### src/rtl/pipe_ctrl_hazard_pkg.sv
// Shared types for the ID->WB control pipeline: control-bit struct, NOP
// encoding, forwarding-select codes and a small helper.
// No logic of its own; imported by the interface, the hazard detector and the top.
package pipe_ctrl_hazard_pkg;

  // Field order matches the decoder's {mem_read,mem_write,reg_write,jump,branch}.
  typedef struct packed {
    logic mem_read;
    logic mem_write;
    logic reg_write;
    logic jump;
    logic branch;
  } ctrl_t;

  localparam ctrl_t CTRL_NOP = '0;

  localparam logic [1:0] FWD_REG = 2'b00;  // operand from register file
  localparam logic [1:0] FWD_WB  = 2'b01;  // operand from MEM/WB result
  localparam logic [1:0] FWD_MEM = 2'b10;  // operand from EX/MEM result

  // A stage produces a register value only if it holds a real instruction
  // that writes the register file.
  function automatic logic writes_reg(input logic valid, input logic reg_write);
    return valid & reg_write;
  endfunction

endpackage

### src/rtl/pipe_ctrl_hazard_if.sv
// Bundle between the ID-stage decoder/datapath and the control pipeline.
// master: drives ID fields and ex_redirect, observes stage contents, stall/flush and fwd.
// slave : the pipe_ctrl_hazard block itself.
interface pipe_ctrl_hazard_if #(
  parameter int REG_AW = 5
);
  import pipe_ctrl_hazard_pkg::*;

  // ID side
  logic              id_valid;
  ctrl_t             id_ctrl;
  logic [REG_AW-1:0] id_rd;
  logic [REG_AW-1:0] id_rs1;
  logic [REG_AW-1:0] id_rs2;
  logic              id_use_rs1;
  logic              id_use_rs2;
  logic              ex_redirect;

  // front-end control
  logic              stall_if_id;
  logic              flush_if_id;

  // stage contents
  logic              ex_valid;
  ctrl_t             ex_ctrl;
  logic [REG_AW-1:0] ex_rd;
  logic              mem_valid;
  ctrl_t             mem_ctrl;
  logic [REG_AW-1:0] mem_rd;
  logic              wb_valid;
  logic              wb_reg_write;
  logic [REG_AW-1:0] wb_rd;

  // EX operand source selects
  logic [1:0]        fwd_a;
  logic [1:0]        fwd_b;

  modport master (
    output id_valid, id_ctrl, id_rd, id_rs1, id_rs2, id_use_rs1, id_use_rs2, ex_redirect,
    input  stall_if_id, flush_if_id,
    input  ex_valid, ex_ctrl, ex_rd, mem_valid, mem_ctrl, mem_rd,
    input  wb_valid, wb_reg_write, wb_rd, fwd_a, fwd_b
  );

  modport slave (
    input  id_valid, id_ctrl, id_rd, id_rs1, id_rs2, id_use_rs1, id_use_rs2, ex_redirect,
    output stall_if_id, flush_if_id,
    output ex_valid, ex_ctrl, ex_rd, mem_valid, mem_ctrl, mem_rd,
    output wb_valid, wb_reg_write, wb_rd, fwd_a, fwd_b
  );

endinterface

### src/rtl/pipe_ctrl_hazard_detect.sv
// Purpose: RAW/load-use hazard detection and EX operand forwarding selects.
// Latency: purely combinational from stage registers and ID fields.
// Backpressure: raises stall when the ID instruction cannot enter EX yet.
// Macro FORWARDING_EN: defined -> forward from EX/MEM / MEM/WB, stall only on
// load-use; undefined -> fwd tied to FWD_REG, stall on any ID/EX or EX/MEM match.
// Ports: ID consumer fields, ID/EX / EX/MEM / MEM/WB producer fields,
// ID/EX consumer fields (for forwarding); outputs stall, fwd_a, fwd_b.
module pipe_ctrl_hazard_detect
  import pipe_ctrl_hazard_pkg::*;
#(
  parameter int REG_AW = 5
) (
  input  logic              id_valid,
  input  logic [REG_AW-1:0] id_rs1,
  input  logic [REG_AW-1:0] id_rs2,
  input  logic              id_use_rs1,
  input  logic              id_use_rs2,
  input  logic              ex_valid,
  input  logic              ex_reg_write,
  input  logic              ex_mem_read,
  input  logic [REG_AW-1:0] ex_rd,
  input  logic [REG_AW-1:0] ex_rs1,
  input  logic [REG_AW-1:0] ex_rs2,
  input  logic              ex_use_rs1,
  input  logic              ex_use_rs2,
  input  logic              mem_valid,
  input  logic              mem_reg_write,
  input  logic              mem_mem_read,
  input  logic [REG_AW-1:0] mem_rd,
  input  logic              wb_valid,
  input  logic              wb_reg_write,
  input  logic [REG_AW-1:0] wb_rd,
  output logic              stall,
  output logic [1:0]        fwd_a,
  output logic [1:0]        fwd_b
);

  // x0 is hardwired to zero, so a write to it never creates a dependency.
  function automatic logic raw_hit(input logic              prod_wr,
                                   input logic [REG_AW-1:0] prod_rd,
                                   input logic              cons_en,
                                   input logic [REG_AW-1:0] cons_rs);
    return prod_wr && (prod_rd != '0) && (prod_rd == cons_rs) && cons_en;
  endfunction

  logic ex_wr;
  logic mem_wr;
  logic id_rs1_en;
  logic id_rs2_en;
  logic id_hit_ex;

  assign ex_wr     = writes_reg(ex_valid, ex_reg_write);
  assign mem_wr    = writes_reg(mem_valid, mem_reg_write);
  assign id_rs1_en = id_valid & id_use_rs1;
  assign id_rs2_en = id_valid & id_use_rs2;
  assign id_hit_ex = raw_hit(ex_wr, ex_rd, id_rs1_en, id_rs1) |
                     raw_hit(ex_wr, ex_rd, id_rs2_en, id_rs2);

`ifdef FORWARDING_EN
  logic wb_wr;
  logic mem_fwd_ok;
  logic ex_rs1_en;
  logic ex_rs2_en;

  assign wb_wr      = writes_reg(wb_valid, wb_reg_write);
  // Load data is not available until MEM/WB, so EX/MEM cannot supply it.
  assign mem_fwd_ok = mem_wr & ~mem_mem_read;
  assign ex_rs1_en  = ex_valid & ex_use_rs1;
  assign ex_rs2_en  = ex_valid & ex_use_rs2;

  // Only a load directly ahead in EX cannot be covered by forwarding.
  assign stall = id_hit_ex & ex_mem_read;

  // EX/MEM holds the younger result, so it takes priority over MEM/WB.
  always_comb begin
    fwd_a = FWD_REG;
    if (raw_hit(mem_fwd_ok, mem_rd, ex_rs1_en, ex_rs1)) begin
      fwd_a = FWD_MEM;
    end else if (raw_hit(wb_wr, wb_rd, ex_rs1_en, ex_rs1)) begin
      fwd_a = FWD_WB;
    end
  end

  always_comb begin
    fwd_b = FWD_REG;
    if (raw_hit(mem_fwd_ok, mem_rd, ex_rs2_en, ex_rs2)) begin
      fwd_b = FWD_MEM;
    end else if (raw_hit(wb_wr, wb_rd, ex_rs2_en, ex_rs2)) begin
      fwd_b = FWD_WB;
    end
  end
`else
  logic id_hit_mem;
  logic unused_fwd_inputs;

  assign id_hit_mem = raw_hit(mem_wr, mem_rd, id_rs1_en, id_rs1) |
                      raw_hit(mem_wr, mem_rd, id_rs2_en, id_rs2);

  // Without bypass paths the consumer waits until the producer reaches WB;
  // the write-first register file then returns the new value.
  assign stall = id_hit_ex | id_hit_mem;
  assign fwd_a = FWD_REG;
  assign fwd_b = FWD_REG;

  assign unused_fwd_inputs = ^{ex_mem_read, mem_mem_read, ex_rs1, ex_rs2,
                               ex_use_rs1, ex_use_rs2, wb_valid, wb_reg_write, wb_rd};
`endif

endmodule

### src/rtl/pipe_ctrl_hazard.sv
// Purpose: carries decoder control bits + rd/rs through ID/EX, EX/MEM, MEM/WB;
//          injects bubbles on hazards and EX redirects.
// Latency: 1 cycle per stage; stall/flush/fwd are combinational from registers and ID inputs.
// Backpressure: stall_if_id holds IF/ID; downstream of ID never stalls.
// Macro FORWARDING_EN selects bypass forwarding (see pipe_ctrl_hazard_detect).
// Ports: clk, rst (sync, active-high); bus (slave modport of pipe_ctrl_hazard_if).
module pipe_ctrl_hazard
  import pipe_ctrl_hazard_pkg::*;
#(
  parameter int REG_AW = 5
) (
  input  logic              clk,
  input  logic              rst,
  pipe_ctrl_hazard_if.slave bus
);

  // ID/EX
  logic              ex_valid_q;
  ctrl_t             ex_ctrl_q;
  logic [REG_AW-1:0] ex_rd_q;
  logic [REG_AW-1:0] ex_rs1_q;
  logic [REG_AW-1:0] ex_rs2_q;
  logic              ex_use_rs1_q;
  logic              ex_use_rs2_q;
  // EX/MEM
  logic              mem_valid_q;
  ctrl_t             mem_ctrl_q;
  logic [REG_AW-1:0] mem_rd_q;
  // MEM/WB
  logic              wb_valid_q;
  logic              wb_reg_write_q;
  logic [REG_AW-1:0] wb_rd_q;

  logic       stall_raw;
  logic [1:0] fwd_a;
  logic [1:0] fwd_b;
  logic       bubble;

  pipe_ctrl_hazard_detect #(
    .REG_AW (REG_AW)
  ) u_detect (
    .id_valid      (bus.id_valid),
    .id_rs1        (bus.id_rs1),
    .id_rs2        (bus.id_rs2),
    .id_use_rs1    (bus.id_use_rs1),
    .id_use_rs2    (bus.id_use_rs2),
    .ex_valid      (ex_valid_q),
    .ex_reg_write  (ex_ctrl_q.reg_write),
    .ex_mem_read   (ex_ctrl_q.mem_read),
    .ex_rd         (ex_rd_q),
    .ex_rs1        (ex_rs1_q),
    .ex_rs2        (ex_rs2_q),
    .ex_use_rs1    (ex_use_rs1_q),
    .ex_use_rs2    (ex_use_rs2_q),
    .mem_valid     (mem_valid_q),
    .mem_reg_write (mem_ctrl_q.reg_write),
    .mem_mem_read  (mem_ctrl_q.mem_read),
    .mem_rd        (mem_rd_q),
    .wb_valid      (wb_valid_q),
    .wb_reg_write  (wb_reg_write_q),
    .wb_rd         (wb_rd_q),
    .stall         (stall_raw),
    .fwd_a         (fwd_a),
    .fwd_b         (fwd_b)
  );

  // The ID instruction enters EX only if it is real, has no unresolved hazard
  // and is not on the wrong path of a redirect resolved in EX.
  assign bubble = ~bus.id_valid | stall_raw | bus.ex_redirect;

  always_ff @(posedge clk) begin
    if (rst) begin
      ex_valid_q     <= 1'b0;
      ex_ctrl_q      <= CTRL_NOP;
      ex_rd_q        <= '0;
      ex_rs1_q       <= '0;
      ex_rs2_q       <= '0;
      ex_use_rs1_q   <= 1'b0;
      ex_use_rs2_q   <= 1'b0;
      mem_valid_q    <= 1'b0;
      mem_ctrl_q     <= CTRL_NOP;
      mem_rd_q       <= '0;
      wb_valid_q     <= 1'b0;
      wb_reg_write_q <= 1'b0;
      wb_rd_q        <= '0;
    end else begin
      if (bubble) begin
        ex_valid_q   <= 1'b0;
        ex_ctrl_q    <= CTRL_NOP;
        ex_rd_q      <= '0;
        ex_rs1_q     <= '0;
        ex_rs2_q     <= '0;
        ex_use_rs1_q <= 1'b0;
        ex_use_rs2_q <= 1'b0;
      end else begin
        ex_valid_q   <= 1'b1;
        ex_ctrl_q    <= bus.id_ctrl;
        ex_rd_q      <= bus.id_rd;
        ex_rs1_q     <= bus.id_rs1;
        ex_rs2_q     <= bus.id_rs2;
        ex_use_rs1_q <= bus.id_use_rs1;
        ex_use_rs2_q <= bus.id_use_rs2;
      end
      mem_valid_q    <= ex_valid_q;
      mem_ctrl_q     <= ex_ctrl_q;
      mem_rd_q       <= ex_rd_q;
      wb_valid_q     <= mem_valid_q;
      wb_reg_write_q <= mem_ctrl_q.reg_write;
      wb_rd_q        <= mem_rd_q;
    end
  end

  // Redirect wins: the stalled instruction is on the wrong path anyway.
  assign bus.stall_if_id  = stall_raw & ~bus.ex_redirect & ~rst;
  assign bus.flush_if_id  = bus.ex_redirect & ~rst;
  assign bus.fwd_a        = fwd_a;
  assign bus.fwd_b        = fwd_b;

  assign bus.ex_valid     = ex_valid_q;
  assign bus.ex_ctrl      = ex_ctrl_q;
  assign bus.ex_rd        = ex_rd_q;
  assign bus.mem_valid    = mem_valid_q;
  assign bus.mem_ctrl     = mem_ctrl_q;
  assign bus.mem_rd       = mem_rd_q;
  assign bus.wb_valid     = wb_valid_q;
  assign bus.wb_reg_write = wb_reg_write_q;
  assign bus.wb_rd        = wb_rd_q;

endmodule

### src/flat_wrapper.sv
// flat-port wrapper written by rule: the top's interface ports become plain ports
module pipe_ctrl_hazard_flat import pipe_ctrl_hazard_pkg::*;
#(
  parameter int REG_AW = 5
)
  (clk, rst, bus_id_valid, bus_id_ctrl, bus_id_rd, bus_id_rs1, bus_id_rs2, bus_id_use_rs1, bus_id_use_rs2, bus_ex_redirect, bus_stall_if_id, bus_flush_if_id, bus_ex_valid, bus_ex_ctrl, bus_ex_rd, bus_mem_valid, bus_mem_ctrl, bus_mem_rd, bus_wb_valid, bus_wb_reg_write, bus_wb_rd, bus_fwd_a, bus_fwd_b);
  pipe_ctrl_hazard_if #(.REG_AW(REG_AW)) bus_i ();
  input  logic clk;
  input  logic rst;
  input wire logic [$bits(bus_i.id_valid)-1:0] bus_id_valid;
  input wire logic [$bits(bus_i.id_ctrl)-1:0] bus_id_ctrl;
  input wire logic [$bits(bus_i.id_rd)-1:0] bus_id_rd;
  input wire logic [$bits(bus_i.id_rs1)-1:0] bus_id_rs1;
  input wire logic [$bits(bus_i.id_rs2)-1:0] bus_id_rs2;
  input wire logic [$bits(bus_i.id_use_rs1)-1:0] bus_id_use_rs1;
  input wire logic [$bits(bus_i.id_use_rs2)-1:0] bus_id_use_rs2;
  input wire logic [$bits(bus_i.ex_redirect)-1:0] bus_ex_redirect;
  output wire logic [$bits(bus_i.stall_if_id)-1:0] bus_stall_if_id;
  output wire logic [$bits(bus_i.flush_if_id)-1:0] bus_flush_if_id;
  output wire logic [$bits(bus_i.ex_valid)-1:0] bus_ex_valid;
  output wire logic [$bits(bus_i.ex_ctrl)-1:0] bus_ex_ctrl;
  output wire logic [$bits(bus_i.ex_rd)-1:0] bus_ex_rd;
  output wire logic [$bits(bus_i.mem_valid)-1:0] bus_mem_valid;
  output wire logic [$bits(bus_i.mem_ctrl)-1:0] bus_mem_ctrl;
  output wire logic [$bits(bus_i.mem_rd)-1:0] bus_mem_rd;
  output wire logic [$bits(bus_i.wb_valid)-1:0] bus_wb_valid;
  output wire logic [$bits(bus_i.wb_reg_write)-1:0] bus_wb_reg_write;
  output wire logic [$bits(bus_i.wb_rd)-1:0] bus_wb_rd;
  output wire logic [$bits(bus_i.fwd_a)-1:0] bus_fwd_a;
  output wire logic [$bits(bus_i.fwd_b)-1:0] bus_fwd_b;
  assign bus_i.id_valid = bus_id_valid;
  assign bus_i.id_ctrl = bus_id_ctrl;
  assign bus_i.id_rd = bus_id_rd;
  assign bus_i.id_rs1 = bus_id_rs1;
  assign bus_i.id_rs2 = bus_id_rs2;
  assign bus_i.id_use_rs1 = bus_id_use_rs1;
  assign bus_i.id_use_rs2 = bus_id_use_rs2;
  assign bus_i.ex_redirect = bus_ex_redirect;
  assign bus_stall_if_id = bus_i.stall_if_id;
  assign bus_flush_if_id = bus_i.flush_if_id;
  assign bus_ex_valid = bus_i.ex_valid;
  assign bus_ex_ctrl = bus_i.ex_ctrl;
  assign bus_ex_rd = bus_i.ex_rd;
  assign bus_mem_valid = bus_i.mem_valid;
  assign bus_mem_ctrl = bus_i.mem_ctrl;
  assign bus_mem_rd = bus_i.mem_rd;
  assign bus_wb_valid = bus_i.wb_valid;
  assign bus_wb_reg_write = bus_i.wb_reg_write;
  assign bus_wb_rd = bus_i.wb_rd;
  assign bus_fwd_a = bus_i.fwd_a;
  assign bus_fwd_b = bus_i.fwd_b;
  pipe_ctrl_hazard #(.REG_AW(REG_AW)) u_core (.clk(clk), .rst(rst), .bus(bus_i));
endmodule
### config.mk
export PLATFORM = asap7
export DESIGN_NAME = pipe_ctrl_hazard_flat
export DESIGN_NICKNAME = d
export VERILOG_FILES = /design/src/rtl/pipe_ctrl_hazard_pkg.sv /design/src/rtl/pipe_ctrl_hazard_if.sv /design/src/rtl/pipe_ctrl_hazard_detect.sv /design/src/rtl/pipe_ctrl_hazard.sv /design/src/flat_wrapper.sv
export SDC_FILE = /design/constraint.sdc
export NUM_CORES = 1
export LEC_CHECK = 0
export BUFFER_PORTS_ARGS = -buffer_cell BUFx2_ASAP7_75t_R
export CAP_MARGIN = 10
export CORE_ASPECT_RATIO = 1.25
export CORE_UTILIZATION = 25
export CORNER = TC
export CTS_CLUSTER_SIZE = 28
export DETAILED_ROUTE_END_ITERATION = 7
export PLACE_DENSITY_LB_ADDON = 0.05
export RECOVER_POWER = 25
export SETUP_SLACK_MARGIN = 15.0
export SLEW_MARGIN = 20
export SYNTH_ARGS = -nofsm -noshare
export SYNTH_HDL_FRONTEND = slang
export SYNTH_SLANG_ARGS = --single-unit
### constraint.sdc
# times in ps, capacitances in fF
create_clock -name clk -period 700 [get_ports clk]
set_input_delay 175 -clock clk [delete_from_list [all_inputs] [get_ports clk]]
set_output_delay 175 -clock clk [all_outputs]
set_load 1 [all_outputs]
### asap7_excerpts/config.mk
# From asap7/config.mk (excerpt)
# A value set with ?= is a default, which the design's own settings replace.
export DONT_USE_CELLS          = *x1p*_ASAP7* *xp*_ASAP7*
export DONT_USE_CELLS          += SDF* ICG*
export PLACE_DENSITY ?= 0.60
export MIN_ROUTING_LAYER       ?= M2
export MIN_CLK_ROUTING_LAYER   ?= M4
export MAX_ROUTING_LAYER       ?= M7
### asap7_excerpts/tech.lef
# From asap7/lef/asap7_tech_1x_201209.lef (excerpt)
LAYER M1
  TYPE ROUTING ;
  DIRECTION VERTICAL ;
  PITCH 0.036 ;
  WIDTH 0.018 ;
END M1
LAYER M2
  TYPE ROUTING ;
  DIRECTION HORIZONTAL ;
  WIDTH 0.018 ;
  PITCH 0.045 0.036 ;
END M2
LAYER M3
  TYPE ROUTING ;
  DIRECTION VERTICAL ;
  PITCH 0.036 ;
  WIDTH 0.018 ;
END M3
LAYER M4
  TYPE ROUTING ;
  DIRECTION HORIZONTAL ;
  PITCH 0.048 ;
  WIDTH 0.024 ;
END M4
LAYER M5
  TYPE ROUTING ;
  DIRECTION VERTICAL ;
  PITCH 0.048 ;
  WIDTH 0.024 ;
END M5
LAYER M6
  TYPE ROUTING ;
  DIRECTION HORIZONTAL ;
  PITCH 0.064 ;
  WIDTH 0.032 ;
END M6
LAYER M7
  TYPE ROUTING ;
  DIRECTION VERTICAL ;
  PITCH 0.064 ;
  WIDTH 0.032 ;
  TYPE ROUTING ;
  DIRECTION VERTICAL ;
END M7
# From asap7/lef/asap7sc7p5t_28_R_1x_220121a.lef (excerpt)
SITE asap7sc7p5t
  CLASS CORE ;
  SIZE 0.054 BY 0.270 ;
END asap7sc7p5t
### asap7_excerpts/setRC.tcl
# From asap7/setRC.tcl (excerpt)
# kohm/um and fF/um, for estimates until the routed wires are extracted.
set_layer_rc -layer M2 -resistance 4.62311E-02 -capacitance 1.84542E-01
set_layer_rc -layer M3 -resistance 3.63251E-02 -capacitance 1.53955E-01
set_layer_rc -layer M4 -resistance 2.03083E-02 -capacitance 1.89434E-01
set_layer_rc -layer M5 -resistance 1.93005E-02 -capacitance 1.71593E-01
set_layer_rc -layer M6 -resistance 1.18619E-02 -capacitance 1.76146E-01
set_layer_rc -layer M7 -resistance 1.25311E-02 -capacitance 1.47030E-01
set_wire_rc -signal -resistance 3.23151E-02 -capacitance 1.73323E-01
set_wire_rc -clock -resistance 5.13971E-02 -capacitance 1.44549E-01
### asap7_excerpts/cells.lib
/* Excerpt of the cell library that the flow read, with its values unchanged. It holds, for a
   selection of cell families, the type with the most instances after synthesis of run 1. It also
   covers part of the worst setup path after layout of run 1. Delay tables are given for some arcs
   of that path, cut to the rows and columns near its slews and loads. Of an arc's conditions, only
   those that set its delay on the path are kept. Units and nominal conditions, the same in each
   file, are given once. Everything else is left out. */
/* asap7/lib/NLDM/asap7sc7p5t_AO_RVT_TT_nldm_211120.lib.gz */
library (asap7sc7p5t_AO_RVT_TT_nldm_211120) {
  delay_model : table_lookup;
  capacitive_load_unit (1,ff);
  leakage_power_unit : "1pW";
  time_unit : "1ps";
  voltage_unit : "1V";
  input_threshold_pct_fall : 50;
  input_threshold_pct_rise : 50;
  nom_temperature : 25;
  nom_voltage : 0.7;
  output_threshold_pct_fall : 50;
  output_threshold_pct_rise : 50;
  slew_lower_threshold_pct_fall : 10;
  slew_lower_threshold_pct_rise : 10;
  slew_upper_threshold_pct_fall : 90;
  slew_upper_threshold_pct_rise : 90;
  operating_conditions (PVT_0P7V_25C) {
    process : 1;
    temperature : 25;
    voltage : 0.7;
  }
  lu_table_template (delay_template_7x7_x1) {
    variable_1 : input_net_transition;
    variable_2 : total_output_net_capacitance;
  }
  cell (AOI22x1_ASAP7_75t_R) {
    area : 0.1458;
    pin (Y) {
      direction : output;
      function : "(!A1 * !B1) + (!A1 * !B2) + (!A2 * !B1) + (!A2 * !B2)";
      timing () {
        related_pin : "A2";
        timing_sense : negative_unate;
        timing_type : combinational;
        when : "(A1 * !B1 * B2)";
        cell_rise (delay_template_7x7_x1) {
          index_1 ("5, 10, 20, 40");
          index_2 ("0.72, 1.44, 2.88");
          values ( \
            "11.3973, 14.3248, 20.0418", \
            "12.8441, 15.8025, 21.5058", \
            "15.9519, 18.8984, 24.661", \
            "20.5719, 24.5059, 31.2411" \
          );
        }
      }
    }
    pin (A1) {
      direction : input;
      capacitance : 1.07125;
      rise_capacitance : 1.07125;
      fall_capacitance : 1.05369;
    }
    pin (A2) {
      direction : input;
      capacitance : 1.20547;
      rise_capacitance : 1.20541;
      fall_capacitance : 1.20547;
    }
    pin (B1) {
      direction : input;
      capacitance : 0.977455;
      rise_capacitance : 0.977455;
      fall_capacitance : 0.976512;
    }
    pin (B2) {
      direction : input;
      capacitance : 1.12135;
      rise_capacitance : 1.10734;
      fall_capacitance : 1.12135;
    }
  }
}
/* asap7/lib/NLDM/asap7sc7p5t_INVBUF_RVT_TT_nldm_220122.lib.gz */
library (asap7sc7p5t_INVBUF_RVT_TT_nldm_211120) {
  lu_table_template (delay_template_7x7_x1) {
    variable_1 : input_net_transition;
    variable_2 : total_output_net_capacitance;
  }
  cell (BUFx2_ASAP7_75t_R) {
    area : 0.0729;
    leakage_power () {
      value : 136.426;
    }
    pin (Y) {
      direction : output;
      function : "A";
      timing () {
        related_pin : "A";
        timing_sense : positive_unate;
        timing_type : combinational;
        cell_fall (delay_template_7x7_x1) {
          index_1 ("5, 10, 20");
          index_2 ("1.44, 2.88, 5.76, 11.52");
          values ( \
            "18.469, 21.5177, 26.7805, 36.4587", \
            "20.1543, 23.2247, 28.4881, 38.1668", \
            "23.8343, 26.8191, 32.0155, 41.7962" \
          );
        }
      }
    }
    pin (A) {
      direction : input;
      capacitance : 0.534279;
      rise_capacitance : 0.534279;
      fall_capacitance : 0.53423;
    }
  }
  cell (INVx1_ASAP7_75t_R) {
    area : 0.04374;
    leakage_power () {
      value : 51.1588;
    }
    pin (Y) {
      direction : output;
      function : "!A";
    }
    pin (A) {
      direction : input;
      capacitance : 0.619928;
      rise_capacitance : 0.619928;
      fall_capacitance : 0.619647;
    }
  }
}
/* asap7/lib/NLDM/asap7sc7p5t_OA_RVT_TT_nldm_211120.lib.gz */
library (asap7sc7p5t_OA_RVT_TT_nldm_211120) {
  lu_table_template (delay_template_7x7_x1) {
    variable_1 : input_net_transition;
    variable_2 : total_output_net_capacitance;
  }
  cell (OA211x2_ASAP7_75t_R) {
    area : 0.11664;
    pin (Y) {
      direction : output;
      function : "(A1 * B * C) + (A2 * B * C)";
      timing () {
        related_pin : "C";
        timing_sense : positive_unate;
        timing_type : combinational;
        when : "(A1 * A2 * B)";
        cell_fall (delay_template_7x7_x1) {
          index_1 ("40, 80");
          index_2 ("1.44, 2.88");
          values ( \
            "49.774, 53.8421", \
            "64.0913, 68.2256" \
          );
        }
      }
    }
    pin (A1) {
      direction : input;
      capacitance : 0.488092;
      rise_capacitance : 0.483123;
      fall_capacitance : 0.488092;
    }
    pin (A2) {
      direction : input;
      capacitance : 0.516908;
      rise_capacitance : 0.516651;
      fall_capacitance : 0.516908;
    }
    pin (B) {
      direction : input;
      capacitance : 0.393812;
      rise_capacitance : 0.393812;
      fall_capacitance : 0.387549;
    }
    pin (C) {
      direction : input;
      capacitance : 0.404454;
      rise_capacitance : 0.404454;
      fall_capacitance : 0.395856;
    }
  }
  cell (OA22x2_ASAP7_75t_R) {
    area : 0.1458;
    pin (Y) {
      direction : output;
      function : "(A1 * B1) + (A1 * B2) + (A2 * B1) + (A2 * B2)";
      timing () {
        related_pin : "B1";
        timing_sense : positive_unate;
        timing_type : combinational;
        when : "(A1 * !A2 * !B2)";
        cell_rise (delay_template_7x7_x1) {
          index_1 ("10, 20");
          index_2 ("2.88, 5.76, 11.52");
          values ( \
            "27.34, 33.7613, 45.5418", \
            "29.7391, 36.119, 47.9088" \
          );
        }
      }
    }
    pin (A1) {
      direction : input;
      capacitance : 0.547235;
      rise_capacitance : 0.540577;
      fall_capacitance : 0.547235;
    }
    pin (A2) {
      direction : input;
      capacitance : 0.585863;
      rise_capacitance : 0.585863;
      fall_capacitance : 0.585277;
    }
    pin (B1) {
      direction : input;
      capacitance : 0.500152;
      rise_capacitance : 0.500072;
      fall_capacitance : 0.500152;
    }
    pin (B2) {
      direction : input;
      capacitance : 0.554659;
      rise_capacitance : 0.554659;
      fall_capacitance : 0.547861;
    }
  }
}
/* asap7/lib/NLDM/asap7sc7p5t_SEQ_RVT_TT_nldm_220123.lib */
library (asap7sc7p5t_SEQ_RVT_TT_nldm_220123) {
  cell (DFFHQNx1_ASAP7_75t_R) {
    area : 0.2916;
    leakage_power () {
      value : 229.737;
    }
    pin (QN) {
      direction : output;
      function : "IQN";
    }
    pin (CLK) {
      direction : input;
      capacitance : 0.474736;
      rise_capacitance : 0.474467;
      fall_capacitance : 0.474736;
    }
    pin (D) {
      direction : input;
      capacitance : 0.558822;
      rise_capacitance : 0.558822;
      fall_capacitance : 0.555706;
    }
    ff (IQN,IQNN) {
      clocked_on : "CLK";
      next_state : "!D";
    }
  }
}
/* asap7/lib/NLDM/asap7sc7p5t_SIMPLE_RVT_TT_nldm_211120.lib.gz */
library (asap7sc7p5t_SIMPLE_RVT_TT_nldm_211120) {
  lu_table_template (delay_template_7x7_x1) {
    variable_1 : input_net_transition;
    variable_2 : total_output_net_capacitance;
  }
  cell (AND4x1_ASAP7_75t_R) {
    area : 0.10206;
    pin (Y) {
      direction : output;
      function : "(A * B * C * D)";
      timing () {
        related_pin : "B";
        timing_sense : positive_unate;
        timing_type : combinational;
        cell_fall (delay_template_7x7_x1) {
          index_1 ("10, 20, 40");
          index_2 ("0.72, 1.44");
          values ( \
            "16.6096, 19.2973", \
            "20.0364, 22.7254", \
            "25.2382, 28.0308" \
          );
        }
      }
    }
    pin (A) {
      direction : input;
      capacitance : 0.59462;
      rise_capacitance : 0.593463;
      fall_capacitance : 0.59462;
    }
    pin (B) {
      direction : input;
      capacitance : 0.552521;
      rise_capacitance : 0.552521;
      fall_capacitance : 0.541169;
    }
    pin (C) {
      direction : input;
      capacitance : 0.549304;
      rise_capacitance : 0.549304;
      fall_capacitance : 0.53609;
    }
    pin (D) {
      direction : input;
      capacitance : 0.567779;
      rise_capacitance : 0.567779;
      fall_capacitance : 0.554802;
    }
  }
  cell (NOR2x1_ASAP7_75t_R) {
    area : 0.08748;
    leakage_power () {
      value : 82.0628;
    }
    pin (Y) {
      direction : output;
      function : "(!A * !B)";
      timing () {
        related_pin : "A";
        timing_sense : negative_unate;
        timing_type : combinational;
        cell_fall (delay_template_7x7_x1) {
          index_1 ("20, 40, 80, 160");
          index_2 ("0.72, 1.44");
          values ( \
            "13.661, 16.4268", \
            "18.1092, 21.9899", \
            "24.4864, 29.4085", \
            "33.0952, 39.8485" \
          );
        }
      }
    }
    pin (A) {
      direction : input;
      capacitance : 1.00136;
      rise_capacitance : 0.963743;
      fall_capacitance : 1.00136;
    }
    pin (B) {
      direction : input;
      capacitance : 1.01718;
      rise_capacitance : 1.01718;
      fall_capacitance : 1.01471;
    }
  }
  cell (XOR2x2_ASAP7_75t_R) {
    area : 0.16038;
    leakage_power () {
      value : 239.295;
    }
    pin (Y) {
      direction : output;
      function : "(A * !B) + (!A * B)";
    }
    pin (A) {
      direction : input;
      capacitance : 0.920837;
      rise_capacitance : 0.839147;
      fall_capacitance : 0.920837;
    }
    pin (B) {
      direction : input;
      capacitance : 0.972031;
      rise_capacitance : 0.972031;
      fall_capacitance : 0.964337;
    }
  }
}
Cells and area after synthesis of run 1, for the excerpt's cell types
cells by type
  library cell                   count  area of all instances (µm²)
  INVx1                          32     1.400
  DFFHQNx1                       29     8.456
  NOR2x1                         20     1.750
  XOR2x2                         13     2.085
  BUFx2                          12     0.875
  AOI22x1                        3      0.437
  OA211x2                        3      0.350
  AND4x1                         3      0.306
  OA22x2                         1      0.146
  types not in the excerpt (14)  28     3.135
  all cells                      144    18.939

Worst setup path after layout of run 1, arc by arc
Loads are pin plus wire capacitance. Wire resistance can move a delay away from a plain table lookup.

launch
  kind = in2out
  input arrival = 175.0 ps

arcs
  library cell  pins     edge in and out  wire delay to the input (ps)  slew at the input (ps)  load capacitance (fF)  arc delay (ps)  output arrival (ps)
  BUFx2         A to Y   fall to fall     0.0                           0.1                     10.47                  30.5            205.6
  OA211x2       C to Y   fall to fall     2.4                           44.6                    0.67                   49.2            257.2
  AND4x1        B to Y   fall to fall     0.1                           12.9                    1.42                   20.2            277.4
  AOI22x1       A2 to Y  fall to rise     0.1                           13.3                    0.64                   13.5            291.1
  OA22x2        B1 to Y  rise to rise     0.1                           19.1                    8.54                   40.8            332.0
  NOR2x1        A to Y   rise to fall     1.5                           44.7                    0.65                   18.4            352.0
  BUFx2         A to Y   fall to fall     0.1                           17.6                    1.14                   22.3            374.3

end of the path
  arrival time = 374.4 ps
  required time = 525.0 ps
  path slack = 150.6 ps

==> flow_metrics.tcl, run 1 <==
set metrics [dict create \
    dr.first_iter.drc_count 25 \
    clk_pin_slew_worst_paths_ps 28 \
    tightest_slew_ps 112 \
    stdcell_count 267 \
    finalHoldViolations 0 \
    fmax_ghz 1.82 \
    cts_resized 0 \
    holdBufCountCts 0 \
    finalClockSkew_ps 4.14 \
    relSlewSlack_pct 64.9 \
    cp_top_family "compound AO/OA/AOI/OAI gates" \
    syn_area_um2 18.9 \
    via_per_inst 4.81 \
    synth_warnings 1 \
    path_cells "BUFx2 -> OA211x2 -> AND4x1 -> AOI22x1 -> OA22x2 -> NOR2x1 -> BUFx2" \
    placed_cells 259 \
    die_w_um 9.78 \
    register_area_um2 8.46 \
    post-route-min-period_ps 549 \
    yosysTopAreaCellShare_pct 44.6 \
    design.core.area_um2 73.0 \
    n_antenna_cell 0 \
    wl_m3_um 180 \
    ios 61 \
    cp.arrival_ps 374 \
    clock_sinks 29 \
    dieArea_um2 115 \
    num-fill-cells 382 \
    firstDrtPassIters 4 \
    whs_ps 49.3 \
    areaGrowthSynthToFinish_pct 31.1 \
    finalNetCount 222 \
    crit_path_frequent_cell "BUFx2" \
    yosys_register_bits 29 \
    regToRegSetupSlack_ps 448 \
    cp-end-kind "output port" \
    multi_input_area_um2 7.87 \
    synth_cells 144 \
    clock-root-buffer "BUFx2" \
    required_ps 525 \
    powerDensity_nw_per_um2 3950 \
    rsz0062_at_grt "false" \
    post_drt_wl_per_cell_um 1.52 \
    finalPower_w 0.0000981 \
    final_antenna_net_count 0 \
    ir_worst_vdd_mv 0.777 \
    period_share_pct 78.5 \
    htreeDepth 2 \
    critical_path.max_stage_delay_ps 49 \
    vias 1285 \
    slew_viol_final 0 \
    gr-total-overflow 0 \
    place.gp.congestion 0.509 \
    grt_start_max_net_pins 21 \
    status "completed" \
    grt_first_pass_wirelength_um 625 \
    start_kind "input port" \
    synth_cell_types 23 \
    clock_latency_ps 49 \
    leakage_nw 20.6 \
    final_layout_size_suffix_gt1_share_pct 49.2 \
    wl_m4_um 33 \
    synth_top_cell_by_area "DFFHQNx1" \
    numCtsBuffers 5 \
    track_usage_pct 4.40 \
    critical_path_buf_inv_count 2 \
    fin_setup_tns_ps 0 \
    ys_seq_area_share_pct 44.6 \
    route.detailed.drc 0 \
    synth_area_per_cell_um2 0.132 \
    rows 35 \
    worst-setup-path-type "input port to output port" \
    grt_pass1_vias 1338 \
    crit_fanout 15 \
    cp_slowest_cell "OA211x2" \
    setup_viol_count_final 0 \
    hpwl_um 337 \
    m2_length_um 154 \
    synthTopCellsByArea "DFFHQNx1, XOR2x2, NOR2x1, INVx1, AND4x2" \
    floorplan.initialDensity_pct 26.0 \
    post-cts-setup-buffers 0 \
    die_h_um 11.7 \
    io_buffers 56 \
    drv_cap 0 \
    cts_buffer_depth 2 \
    drt_wl_total_um 405 \
    hold_path_class "register to register" \
    cts_tree "built" \
]
[sequential cells by signal, indices dropped and copies added (netlist names), 5 cells and up]
| signal | count |
|---|---|
| u_core.bus.ex_ctrl | 5 |
| u_core.bus.ex_rd | 5 |
| u_core.bus.mem_ctrl | 5 |
| u_core.bus.mem_rd | 5 |
| u_core.bus.wb_rd | 5 |
[cells in the mapped netlist]
library cell	number
AND2x2	1
AND3x1	1
AND3x2	1
AND4x1	3
AND4x2	10
AND5x1	3
AOI21x1	1
AOI22x1	3
BUFx2	12
BUFx6f	2
DFFHQNx1	29
INVx1	32
NAND2x1	1
NOR2x1	20
OA211x2	3
OA21x2	2
OA22x2	1
OR2x2	1
OR3x1	2
TIELOx1	1
XNOR2x2	1
XOR2x1	1
XOR2x2	13
[area by class of cell]
| class | instances | area share, % |
|---|---|---|
| Clock buffer | 8 | 3.23 |
| Timing Repair Buffer | 56 | 16.4 |
| Multi-Input combinational cell | 68 | 31.7 |
| Inverter | 32 | 5.64 |
| Sequential cell | 29 | 34.1 |
| Tap cell | 70 | 8.22 |
| Tie cell | 4 | 0.705 |
[kinds of logic after synthesis]
logic type                Yosys count  share of synthesized area [%]
buffers and inverters              46                           13.5
xor gates and xnor gates           15                           12.8
DFF                                29                           44.6
AOI/OAI and AO/OA                  10                           6.62
other                               1                          0.231
and+or+nand+nor                    43                           22.2
[worst paths after layout]
check | startpoint | cells past startpoint | to
worst max register to register | u_core.bus.ex_rd[2] | 5 | u_core.bus.ex_ctrl[3]
worst min register to register | u_core.bus.ex_ctrl[1] | 1 | u_core.bus.mem_ctrl[1]
worst max-delay path | bus_id_valid | 7 | bus_stall_if_id
worst min-delay path | u_core.bus.ex_ctrl[1] | 1 | u_core.bus.mem_ctrl[1]
[metal layers]
layer	GRT usage, %	part of all wire, %	vias to the layer above
M1	-	-	539
M2	8.39	38	617
M3	8.55	44	90
M4	2.38	8.1	39
M5	2.36	9.1	0
M6	0	0	0
M7	0	0	-
[stage by stage]
| stage | area (um2) | setup slack (ps) | util [%] |
|---|---|---|---|
| finish | 24.8 | 151 | 34.0 |
| global route | 24.8 | 144 | 34.0 |
| CTS | 24.8 | 150 | 34.0 |
| detailed placement | 24.0 | 150 | 32.9 |
| global placement | 24.0 | 154 | 32.9 |
| floorplan | 19.1 | 207 | - |
[layout by cell type (no fill, tap or decap)]
cell type / count
AND2x2: 1
AND4x1: 3
TIELOx1: 4
NOR2x1: 20
AND3x1: 1
NAND2x1: 1
AND4x2: 10
AND5x1: 3
OA22x2: 1
OA21x2: 2
BUFx4f: 2
INVx1: 32
XOR2x1: 1
BUFx10: 1
DFFHQNx1: 29
BUFx2: 61
XOR2x2: 13
OA211x2: 3
OR2x2: 1
AOI22x1: 3
OR3x1: 2
AND3x2: 1
AOI21x1: 1
XNOR2x2: 1
[power by group]
part	leakage, nW	internal, W	switching [W]
Combinational	13.3	0.00000681	0.00000508
Sequential	6.40	0.0000498	0.00000113
Clock	0.921	0.0000184	0.0000168
(Power assumes the default switching activity.)
==> run 2: changes to the inputs <==
- clock period: 700 -> 440 ps (I/O delays scaled with it)
==> flow_metrics.tcl, run 2 (synthesized netlist as in run 1, its figures left out) <==
set metrics [dict create \
    io_buffers 56 \
    grt_pass1_vias 1367 \
    final_layout_size_suffix_gt1_share_pct 49.7 \
    period_share_pct 90.2 \
    die_h_um 11.7 \
    track_usage_pct 4.45 \
    grt_start_max_net_pins 20 \
    final_antenna_net_count 0 \
    hpwl_um 340 \
    fin_setup_tns_ps 0 \
    vias 1301 \
    start_kind "input port" \
    numCtsBuffers 5 \
    cp_slowest_cell "OA211x2" \
    dr.first_iter.drc_count 34 \
    num-fill-cells 400 \
    leakage_nw 20.9 \
    ir_worst_vdd_mv 1.31 \
    finalNetCount 224 \
    clock_sinks 29 \
    finalClockSkew_ps 4.53 \
    finish.utilization_pct 34.2 \
    clock_latency_ps 50 \
    path_cells "BUFx2 -> OA211x2 -> OA21x2 -> AOI22x1 -> OA22x2 -> NOR2x1 -> BUFx2" \
    final_common_cell "BUFx2" \
    slew_viol_final 0 \
    cp-end-kind "output port" \
    cp-startpoint "bus_id_valid" \
    via_per_inst 4.84 \
    cts_buffer_depth 2 \
    holdBufCountCts 0 \
    areaGrowthSynthToFinish_pct 32.0 \
    r2r_start "u_core.bus.ex_rd[1]" \
    register_area_um2 8.46 \
    dieArea_um2 115 \
    die_w_um 9.78 \
    post-cts-setup-buffers 0 \
    htreeDepth 2 \
    gr-total-overflow 0 \
    setup_viol_count_final 0 \
    design.core.area_um2 73.0 \
    post_drt_wl_per_cell_um 1.50 \
    ios 61 \
    tightest_slew_ps 107 \
    n_antenna_cell 0 \
    rows 35 \
    floorplan.initialDensity_pct 26.0 \
    crit_fanout 15 \
    grt_first_pass_wirelength_um 643 \
    post-route-min-period_ps 397 \
    finalHoldViolations 0 \
    final_cell_mix "BUFx2, INVx1, DFFHQNx1" \
    drv_cap 0 \
    cts_tree "built" \
    route.detailed.drc 0 \
    cts_resized 0 \
    critical_path.max_stage_delay_ps 49 \
    rsz0062_at_grt "false" \
    fmax_ghz 2.52 \
    required_ps 330 \
    crit_path_frequent_cell "BUFx2" \
    multi_input_area_um2 7.87 \
    status "completed" \
    cp.arrival_ps 287 \
    firstDrtPassIters 2 \
    clock-root-buffer "BUFx2" \
    place.gp.congestion 0.502 \
    relSlewSlack_pct 66.5 \
    worst-setup-path-type "input port to output port" \
    min_from "u_core.bus.ex_ctrl[0]" \
    powerDensity_nw_per_um2 6260 \
    drt_wl_total_um 404 \
    hold_path_class "register to register" \
    clk_pin_slew_worst_paths_ps 28 \
]
-- run 2: changes by cell type in the layout (fill, tap and decap cells not counted), sizes merged --
cell  delta
BUF      +2
-- run 2: worst paths after layout --
| kind | endpoint | slack (ps) | cells past startpoint |
|---|---|---|---|
| max | bus_stall_if_id | 43 | 7 |
| min | u_core.bus.mem_ctrl[0] | 52 | 1 |
| max reg2reg | u_core.bus.ex_rd[3] | 176 | 6 |
| min reg2reg | u_core.bus.mem_ctrl[0] | 52 | 1 |
-- run 2: area by class of cell --
class / count / area share [%]
Clock buffer: 8 / 3.21
Inverter: 32 / 5.60
Multi-Input combinational cell: 68 / 31.5
Sequential cell: 29 / 33.8
Tap cell: 70 / 8.17
Tie cell: 4 / 0.700
Timing Repair Buffer: 58 / 17.0
-- run 2: stage by stage --
step | std cells | total power, W | setup WS (ps) | cell area (um2) | hold WS, ps
after floorplan | 147 | 0.0000968 | 77.0 | 19.1 | 53.1
after global placement | 261 | 0.000104 | 43.6 | 24.2 | 54.5
after detailed placement | 261 | 0.000104 | 43.0 | 24.2 | 55.3
after CTS | 269 | 0.000158 | 41.8 | 25.0 | 51.5
after global routing | 269 | 0.000161 | 34.9 | 25.0 | 52.4
final | 269 | 0.000156 | 43.3 | 25.0 | 52.1
-- run 2: power by group --
part,switching (W),internal (W),leakage (nW)
sequential,0.00000180,0.0000793,6.40
combinational,0.00000802,0.0000109,13.5
clock,0.0000270,0.0000292,0.921
-- run 2: worst max-delay path, delay by kind of cell --
| kind | cells | cell delay, ps |
|---|---|---|
| buffers and inverters | 2 | 52 |
| AO/OA/AOI/OAI | 4 | 110 |
| AND/OR/NAND/NOR | 1 | 12 |
-- run 2: metal layers --
layer / track usage (%) / wire length [um]
M6: 0 / 0
M4: 2.52 / 37
M7: 0 / 0
M3: 8.87 / 182
M2: 7.86 / 143
M5: 2.65 / 40
==> run 3: changes to the inputs <==
- MAX_ROUTING_LAYER: not set -> M5
==> flow_metrics.tcl, run 3 (synthesized netlist as in run 1, its figures left out) <==
set metrics [dict create \
    stdcell_count 269 \
    num-fill-cells 397 \
    whs_path_depth 1 \
    clock_sinks 29 \
    post-route-min-period_ps 397 \
    clk_pin_slew_worst_paths_ps 31 \
    wl_m4_um 27 \
    ios 61 \
    track_usage_pct 5.79 \
    drt_wl_total_um 413 \
    holdBufCountCts 0 \
    grt_pass1_vias 1373 \
    r2r_start "u_core.bus.ex_rd[1]" \
    final_common_cell "BUFx2" \
    rsz0062_at_grt "false" \
    cp.arrival_ps 287 \
    regToRegSetupSlack_ps 174 \
    via_per_inst 4.84 \
    vias 1302 \
    numCtsBuffers 5 \
    place.gp.congestion 0.511 \
    dr.first_iter.drc_count 26 \
    finalHoldViolations 0 \
    leakage_nw 20.7 \
    die_h_um 11.7 \
    finalNetCount 224 \
    gr-total-overflow 0 \
    fin_setup_tns_ps 0 \
    io_buffers 56 \
    fmax_ghz 2.52 \
    min_to "u_core.bus.mem_ctrl[0]" \
    die_w_um 9.78 \
    rows 35 \
    htreeDepth 2 \
    r2r_cells 6 \
    final_cell_mix "BUFx2, INVx1, DFFHQNx1" \
    grt_start_max_net_pins 20 \
    whs_ps 50.7 \
    finalClockSkew_ps 4.13 \
    start_kind "input port" \
    grt_first_pass_wirelength_um 638 \
    route.detailed.drc 0 \
    hpwl_um 344 \
    n_antenna_cell 0 \
    hold_path_class "register to register" \
    clock-root-buffer "BUFx2" \
    drv_cap 0 \
    dieArea_um2 115 \
    floorplan.initialDensity_pct 26.0 \
    final_layout_size_suffix_gt1_share_pct 49.7 \
    post_drt_wl_per_cell_um 1.54 \
    setup_viol_count_final 0 \
    areaGrowthSynthToFinish_pct 31.5 \
    status "completed" \
    post-cts-setup-buffers 0 \
    final_antenna_net_count 0 \
    cts_resized 0 \
    crit_fanout 15 \
    clock_latency_ps 50 \
    relSlewSlack_pct 66.0 \
    powerDensity_nw_per_um2 6090 \
    ir_worst_vdd_mv 1.34 \
    r2r_end "u_core.bus.ex_rd[3]" \
    period_share_pct 90.1 \
    slew_viol_final 0 \
    required_ps 330 \
    worst-setup-path-type "input port to output port" \
    cp-end-kind "output port" \
    cts_buffer_depth 2 \
    firstDrtPassIters 2 \
    m2_length_um 161 \
    design.core.area_um2 73.0 \
    cts_tree "built" \
    min_from "u_core.bus.ex_ctrl[0]" \
    placed_cells 261 \
    wl_m3_um 179 \
    tightest_slew_ps 109 \
]
run 3: worst max-delay path by stage:
stage                        start               to  slack (ps)  cells past startpoint
2_1_floorplan        bus_id_rs1[3]  bus_stall_if_id          77                      6
3_3_place_gp          bus_id_valid  bus_stall_if_id          44                      7
3_5_place_dp          bus_id_valid  bus_stall_if_id          42                      7
4_1_cts               bus_id_valid  bus_stall_if_id          41                      7
5_1_grt        u_core.bus.ex_rd[3]  bus_stall_if_id          34                      6
6_report              bus_id_valid  bus_stall_if_id          43                      7
run 3: critical path: stages:
cell and delay (ps):
BUFx2 31, OA211x2 49, OA21x2 19, AOI22x1 14
OA22x2 28, NOR2x1 12, BUFx2 20
run 3: metrics by stage:
step	setup slack, ps	total power (W)	utilization [%]	cell area, um2
6_report	43.5	0.000152	34.1	24.9
5_1_grt	34.5	0.000156	34.1	24.9
4_1_cts	41.3	0.000153	34.1	24.9
3_5_place_dp	42.0	0.000104	33.2	24.2
3_3_place_gp	43.6	0.000104	33.2	24.2
2_1_floorplan	77.0	0.0000968	-	19.1
run 3: layer usage:
layer	track usage [%]	vias to the layer above	share of wire, %
M4	1.89	39	6.5
M7	-	-	0
M5	3.02	0	11
M2	8.76	631	39
M1	-	543	-
M6	-	0	0
M3	8.30	89	43
run 3: final cells by class:
class	instances	area, um2	share of cell area [%]
flip-flops and latches	29	8.46	34.0
inverters	32	1.40	5.62
well taps	70	2.04	8.20
repair buffers	58	4.24	17.0
multi-input cells	68	7.87	31.6
clock inverters	2	0.146	0.585
tie cells	4	0.175	0.703
clock buffers	6	0.569	2.28
run 3: where the power goes:
group | internal [W] | total (W) | switching (W)
Sequential | 0.0000793 | 0.0000811 | 0.00000181
Combinational | 0.0000109 | 0.0000190 | 0.00000806
Clock | 0.0000229 | 0.0000516 | 0.0000287
